`src/rtl/gate_pkg.sv`:
```
// Shared definitions for the N-way gate pipeline: operation encodings,
// operation classification helpers and the tree-depth function.
package gate_pkg;

    localparam logic [2:0] OP_AND  = 3'b000;
    localparam logic [2:0] OP_OR   = 3'b001;
    localparam logic [2:0] OP_XOR  = 3'b010;
    localparam logic [2:0] OP_NAND = 3'b011;
    localparam logic [2:0] OP_NOR  = 3'b100;
    localparam logic [2:0] OP_XNOR = 3'b101;

    // 110 and 111 carry no operation; they travel through the tree as errors.
    function automatic logic op_illegal(input logic [2:0] op);
        return (op == 3'b110) || (op == 3'b111);
    endfunction

    // AND and NAND share an all-ones identity; every other family pads with zero.
    function automatic logic op_and_family(input logic [2:0] op);
        return (op == OP_AND) || (op == OP_NAND);
    endfunction

    // Operations whose result is the inverse of the full reduction.
    function automatic logic op_inverted(input logic [2:0] op);
        return (op == OP_NAND) || (op == OP_NOR) || (op == OP_XNOR);
    endfunction

    // Ceiling log2, used as the number of tree levels.
    function automatic int clog2(input int n);
        int r;
        r = 0;
        for (int v = n - 1; v > 0; v = v >> 1) begin
            r = r + 1;
        end
        return r;
    endfunction

endpackage

```
`src/rtl/gate_stage.sv`:
```
// One level of the reduction tree: combines adjacent operand pairs and
// registers the result together with the transaction's valid bit and OP.
// The last level also applies the final inversion for NAND/NOR/XNOR.
module gate_stage
    import gate_pkg::*;
#(
    parameter int WIDTH = 1,
    parameter int N_OUT = 1,
    parameter bit LAST  = 1'b0
) (
    input  logic                     clk,
    input  logic                     rst_n,
    input  logic                     adv,
    input  logic                     in_valid,
    input  logic [2:0]               in_op,
    input  logic [2*N_OUT*WIDTH-1:0] in_data,
    output logic                     out_valid,
    output logic [2:0]               out_op,
    output logic [N_OUT*WIDTH-1:0]   out_data
);

    logic [N_OUT*WIDTH-1:0] data_next;

    generate
        for (genvar gi = 0; gi < N_OUT; gi++) begin : g_pair
            logic [WIDTH-1:0] lhs;
            logic [WIDTH-1:0] rhs;
            logic [WIDTH-1:0] res;

            assign lhs = in_data[(2*gi)*WIDTH +: WIDTH];
            assign rhs = in_data[(2*gi+1)*WIDTH +: WIDTH];

            // Pairwise combine; illegal OPs collapse to zero so ERR results read 0.
            always_comb begin
                case (in_op)
                    OP_AND, OP_NAND: res = lhs & rhs;
                    OP_OR,  OP_NOR:  res = lhs | rhs;
                    OP_XOR, OP_XNOR: res = lhs ^ rhs;
                    default:         res = '0;
                endcase
                if (LAST && op_inverted(in_op)) begin
                    res = ~res;
                end
            end

            assign data_next[gi*WIDTH +: WIDTH] = res;
        end
    endgenerate

    // Level register; bubbles are stored as zero data/OP so nothing stale leaks out.
    always_ff @(posedge clk or negedge rst_n) begin
        if (!rst_n) begin
            out_valid <= 1'b0;
            out_op    <= '0;
            out_data  <= '0;
        end else if (adv) begin
            out_valid <= in_valid;
            out_op    <= in_valid ? in_op : 3'b000;
            out_data  <= in_valid ? data_next : '0;
        end
    end

endmodule

```
`src/rtl/nway_gate_pipe.sv`:
```
// Pipelined N-way bitwise gate: a balanced binary reduction tree with one
// register per level, a global stall (whole pipe freezes on backpressure)
// and an ERR flag for transactions carrying an illegal OP.
module nway_gate_pipe
    import gate_pkg::*;
#(
    parameter int WIDTH  = 1,
    parameter int NUM_IN = 2
) (
    input  logic                    CLK,
    input  logic                    RSTn,
    input  logic                    IN_VALID,
    output logic                    IN_READY,
    input  logic [NUM_IN*WIDTH-1:0] IN_DATA,
    input  logic [2:0]              OP,
    output logic                    OUT_VALID,
    input  logic                    OUT_READY,
    output logic [WIDTH-1:0]        OUT0,
    output logic                    ERR
);

    localparam int LAT    = clog2(NUM_IN);
    localparam int LEAVES = 1 << LAT;
    // All tree levels packed back to back: LEAVES + LEAVES/2 + ... + 1 nodes.
    localparam int BUS_W  = (2*LEAVES - 1) * WIDTH;

    logic [BUS_W-1:0]     data_bus;
    logic [LAT:0]         valid_bus;
    logic [LAT:0][2:0]    op_bus;
    logic [WIDTH-1:0]     pad_leaf;
    logic                 adv;

    // The pipe moves whenever the output slot is empty or being drained.
    assign adv       = !OUT_VALID | OUT_READY;
    assign IN_READY  = adv;

    assign valid_bus[0] = IN_VALID;
    assign op_bus[0]    = OP;
    assign pad_leaf     = op_and_family(OP) ? {WIDTH{1'b1}} : {WIDTH{1'b0}};

    generate
        // Leaves: real operands first, identity padding for the unused ones.
        for (genvar gi = 0; gi < LEAVES; gi++) begin : g_leaf
            if (gi < NUM_IN) begin : g_real
                assign data_bus[gi*WIDTH +: WIDTH] = IN_DATA[gi*WIDTH +: WIDTH];
            end else begin : g_pad
                assign data_bus[gi*WIDTH +: WIDTH] = pad_leaf;
            end
        end

        // One registered tree level per iteration.
        for (genvar gi = 0; gi < LAT; gi++) begin : g_level
            localparam int N_IN_NODES  = LEAVES >> gi;
            localparam int N_OUT_NODES = LEAVES >> (gi + 1);
            localparam int OFF_IN      = (2*LEAVES - ((2*LEAVES) >> gi)) * WIDTH;
            localparam int OFF_OUT     = (2*LEAVES - ((2*LEAVES) >> (gi + 1))) * WIDTH;

            gate_stage #(
                .WIDTH (WIDTH),
                .N_OUT (N_OUT_NODES),
                .LAST  (gi == LAT - 1)
            ) u_stage (
                .clk       (CLK),
                .rst_n     (RSTn),
                .adv       (adv),
                .in_valid  (valid_bus[gi]),
                .in_op     (op_bus[gi]),
                .in_data   (data_bus[OFF_IN +: N_IN_NODES*WIDTH]),
                .out_valid (valid_bus[gi+1]),
                .out_op    (op_bus[gi+1]),
                .out_data  (data_bus[OFF_OUT +: N_OUT_NODES*WIDTH])
            );
        end
    endgenerate

    assign OUT_VALID = valid_bus[LAT];
    assign OUT0      = data_bus[BUS_W-WIDTH +: WIDTH];
    assign ERR       = valid_bus[LAT] & op_illegal(op_bus[LAT]);

endmodule
```
`config.mk`:
```
export PLATFORM = ihp-sg13g2
export DESIGN_NAME = nway_gate_pipe
export DESIGN_NICKNAME = d
export VERILOG_FILES = /design/src/rtl/gate_pkg.sv /design/src/rtl/gate_stage.sv /design/src/rtl/nway_gate_pipe.sv
export SDC_FILE = /design/constraint.sdc
export NUM_CORES = 1
export LEC_CHECK = 0
export BUFFER_PORTS_ARGS = -buffer_cell sg13g2_buf_2
export CAP_MARGIN = 20
export CORE_AREA = 18 18 81 84
export CTS_CLUSTER_SIZE = 5
export DETAILED_ROUTE_END_ITERATION = 6
export DIE_AREA = 0 0 99 102
export PLACE_DENSITY = 0.3
export SYNTH_ARGS = -nofsm -noshare
export SYNTH_HDL_FRONTEND = slang
export SYNTH_SLANG_ARGS = --single-unit
```
`constraint.sdc`:
```
create_clock -name CLK -period 0.8 [get_ports CLK]
set_input_delay 0.04 -clock CLK [delete_from_list [all_inputs] [get_ports CLK]]
set_output_delay 0.04 -clock CLK [all_outputs]
set_load 0.02 [all_outputs]
```
==> results.toml <==
[die]
fp.coreArea_um2 = 4010
rows = 17
die_h_um = 102
fp.dieW_um = 99
die-area_um2 = 10100
well_tap_count = 0
initial_core_util_pct = 9.910
io_pins = 13

[timing]
setup_viol = 0
maxSlewHeadroom_pct = 95.32
drv_slew = 0
tns_ns = 0
finClkSkew_ns = 0.0001496
fin_crit_sh_pct = 79.33
worst_pin_slew_ns = 0.1173
rsz0062_at_grt = "false"
hold_viol_final = 0
max_freq_ghz = 1.576
min_period_ns = 0.6347
drv_fanout = 0

[global_route]
globalRoutemetal2Util_pct = 3.761
metal3_usage_pct = 2.638
first_global_vias = 259
track_usage_pct = 1.575
grtUsagemetal4_pct = 0
top_usage_layer = "Metal2"
antenna_found_initial = 0
grt_pass1_wl_um = 1605
grt_remaining_overflow = 0
grt_max_degree = 9

[power]
pwr-share-comb_pct = 13.7
netSwitchingPower_w = 0.00008924
seqPwrFrac_pct = 61.0
power.internal_w = 0.0003901
cellLeakagePower_nw = 216.1
powerDensity_nw_per_um2 = 899.0
p_clk_share_pct = 25.3
p_sw_share_pct = 18.61
vdd_drop_max_uv = 594.9

[worst_setup_path]
startpoint_type = "flop"
worst_setup_path_end_kind = "output port"
crit_buf_inv = 1
crit_cells = 2
critPathKind = "flop to output port"
cpMaxStageDelayCell = "dfrbpq_1"
critPathMaxStageDelay_ns = 0.20
reg2regPathDepth = 3
cp.required_ns = 0.76
cp.arrival_ns = 0.59
critPathTopFamily = "flip-flops"
crit_chain = "nand2b_2, buf_2"
critPathMaxFanout = 8

[place]
place_congestion = 0.4974
port_buffers = 12
dpl.hpwl_um = 828.9

[synthesis]
synth.ff_latch_count = 4
synth_area_leaders = "dfrbpq_1 (49%), o21ai_1 (9.1%), inv_1 (5.5%)"
ys_types = 13
synth_top_area_share_pct = 49.32
yosys.area.top_type = "dfrbpq_1"
synth_area_um2 = 397.4
syn-instance-count = 26
yosys_warnings = 1
syn_area_per_cell_um2 = 15.28
synth_commonest_cells = "dfrbpq_1 (4), inv_1 (4), o21ai_1 (4), nand2_1 (3)"
synth-seq-area-share_pct = 49.32
synth_nets = 35
ys.flop_type = "dfrbpq_1"

[cts]
cts_setup_buffers = 0
cts_sinks = 4
clk_latency_ns = 0.13
numCtsBuffers = 3
cts_tree = "done"
cts-resized-gates = 0
hold_buffers = 0
cts_root_buffer = "buf_2"
clockBufferDepth = 2
path_clk_slew_ns = 0.03
h-tree-depth = 1

[run_status]
status = "finished, final reports clean"

[worst_hold_path]
hp-class = "input port to flop"
hold_path_depth = 3

[cells_and_area]
diodes = 0
area_delta_synth_final_pct = 34.25
layout-drive-gt1-share_pct = 39.02
nets = 52
fin_util_pct = 13.30

[drt]
wl_um = 951
dr.pass1.iters = 3
drc = 0
vias = 217
drt_iter0_drc = 23
drtAntennaViolNets = 0
viasPerCell = 5.293
routedWlPerCell_um = 23.20

[flow_run]
cap_violations = 0
-- layer usage --
| metal | wire, µm | share of wire [%] |
|---|---|---|
| Metal5 | 0 | 0 |
| Metal4 | 0 | 0 |
| Metal2 | 485 | 51 |
| Metal3 | 465 | 49 |
-- layout by cell type, fill, tap and decap left out --
cell type   n
a21oi_1     1
a22oi_1     1
and2_1      1
and3_1      1
buf_2      15
dfrbpq_1    4
inv_1       4
mux2_1      1
nand2_1     3
nand2b_2    1
nand3_1     2
nand4_1     1
nor3_1      2
o21ai_1     4
-- stage by stage --
stage	power [W]	cells	cell area, µm²	hold slack (ns)	worst slack (ns)
after floorplan	0.0003253	26	397.4	0.1370	0.1629
after global placement	0.0003624	38	506.2	0.2285	0.1376
after detailed placement	0.0003624	38	506.2	0.2263	0.1288
after CTS	0.0004860	41	533.4	0.08299	0.1426
after global routing	0.0005054	41	533.4	0.07871	0.1037
final	0.0004796	41	533.4	0.08449	0.1653
-- worst reg2reg max path: stages (launching register included) --
cell and delay [ns]:
dfrbpq_1 0.19, nand2b_2 0.09, nand4_1 0.11, o21ai_1 0.05
-- cells by family (layout without fill, tap and decap cells) --
family,count (synthesis),in the layout,synth area share [%]
buf+inv,4,19,5.480
simple gates,11,11,26.49
mux,1,1,4.567
flops,4,4,49.32
compound gates,6,6,14.15
-- final timing paths --
path / startpoint / endpoint / slack (ns)
worst min register to register: g_level[0].u_stage.out_op[1] / g_level[0].u_stage.out_op[1] / 0.29
worst max-delay path: g_level[0].u_stage.out_valid / IN_READY / 0.17
max in group asynchronous: RSTn / g_level[0].u_stage.out_op[2] / 0.67
worst max register to register: g_level[0].u_stage.out_valid / g_level[0].u_stage.out_data / 0.23
worst min-delay path: IN_VALID / g_level[0].u_stage.out_op[1] / 0.08
min in group asynchronous: RSTn / g_level[0].u_stage.out_valid / 0.11
-- power by group through the flow --
stage | logic, W | registers (W) | clock network (W)
2_1_floorplan | 0.0000271 | 0.000298 | 0
3_3_place_gp | 0.0000680 | 0.000294 | 0
3_5_place_dp | 0.0000672 | 0.000295 | 0
4_1_cts | 0.0000675 | 0.000293 | 0.000126
5_1_grt | 0.0000750 | 0.000293 | 0.000137
6_report | 0.0000658 | 0.000292 | 0.000121
-- final cells by class --
| cell class | count | area (µm²) |
|---|---|---|
| Multi-Input combinational cell | 18 | 179.6 |
| Inverter | 4 | 21.77 |
| Sequential cell | 4 | 196.0 |
| Clock buffer | 3 | 27.22 |
| Fill cell | 315 | 3476 |
| Timing Repair Buffer | 12 | 108.9 |
-- sequential cells by signal, indices dropped and copies added, names as in the netlist --
signal                     count
g_level.u_stage.out_data       1
g_level.u_stage.out_valid      1
g_level.u_stage.out_op         2
Note: power is estimated with default switching activity, not from simulation.
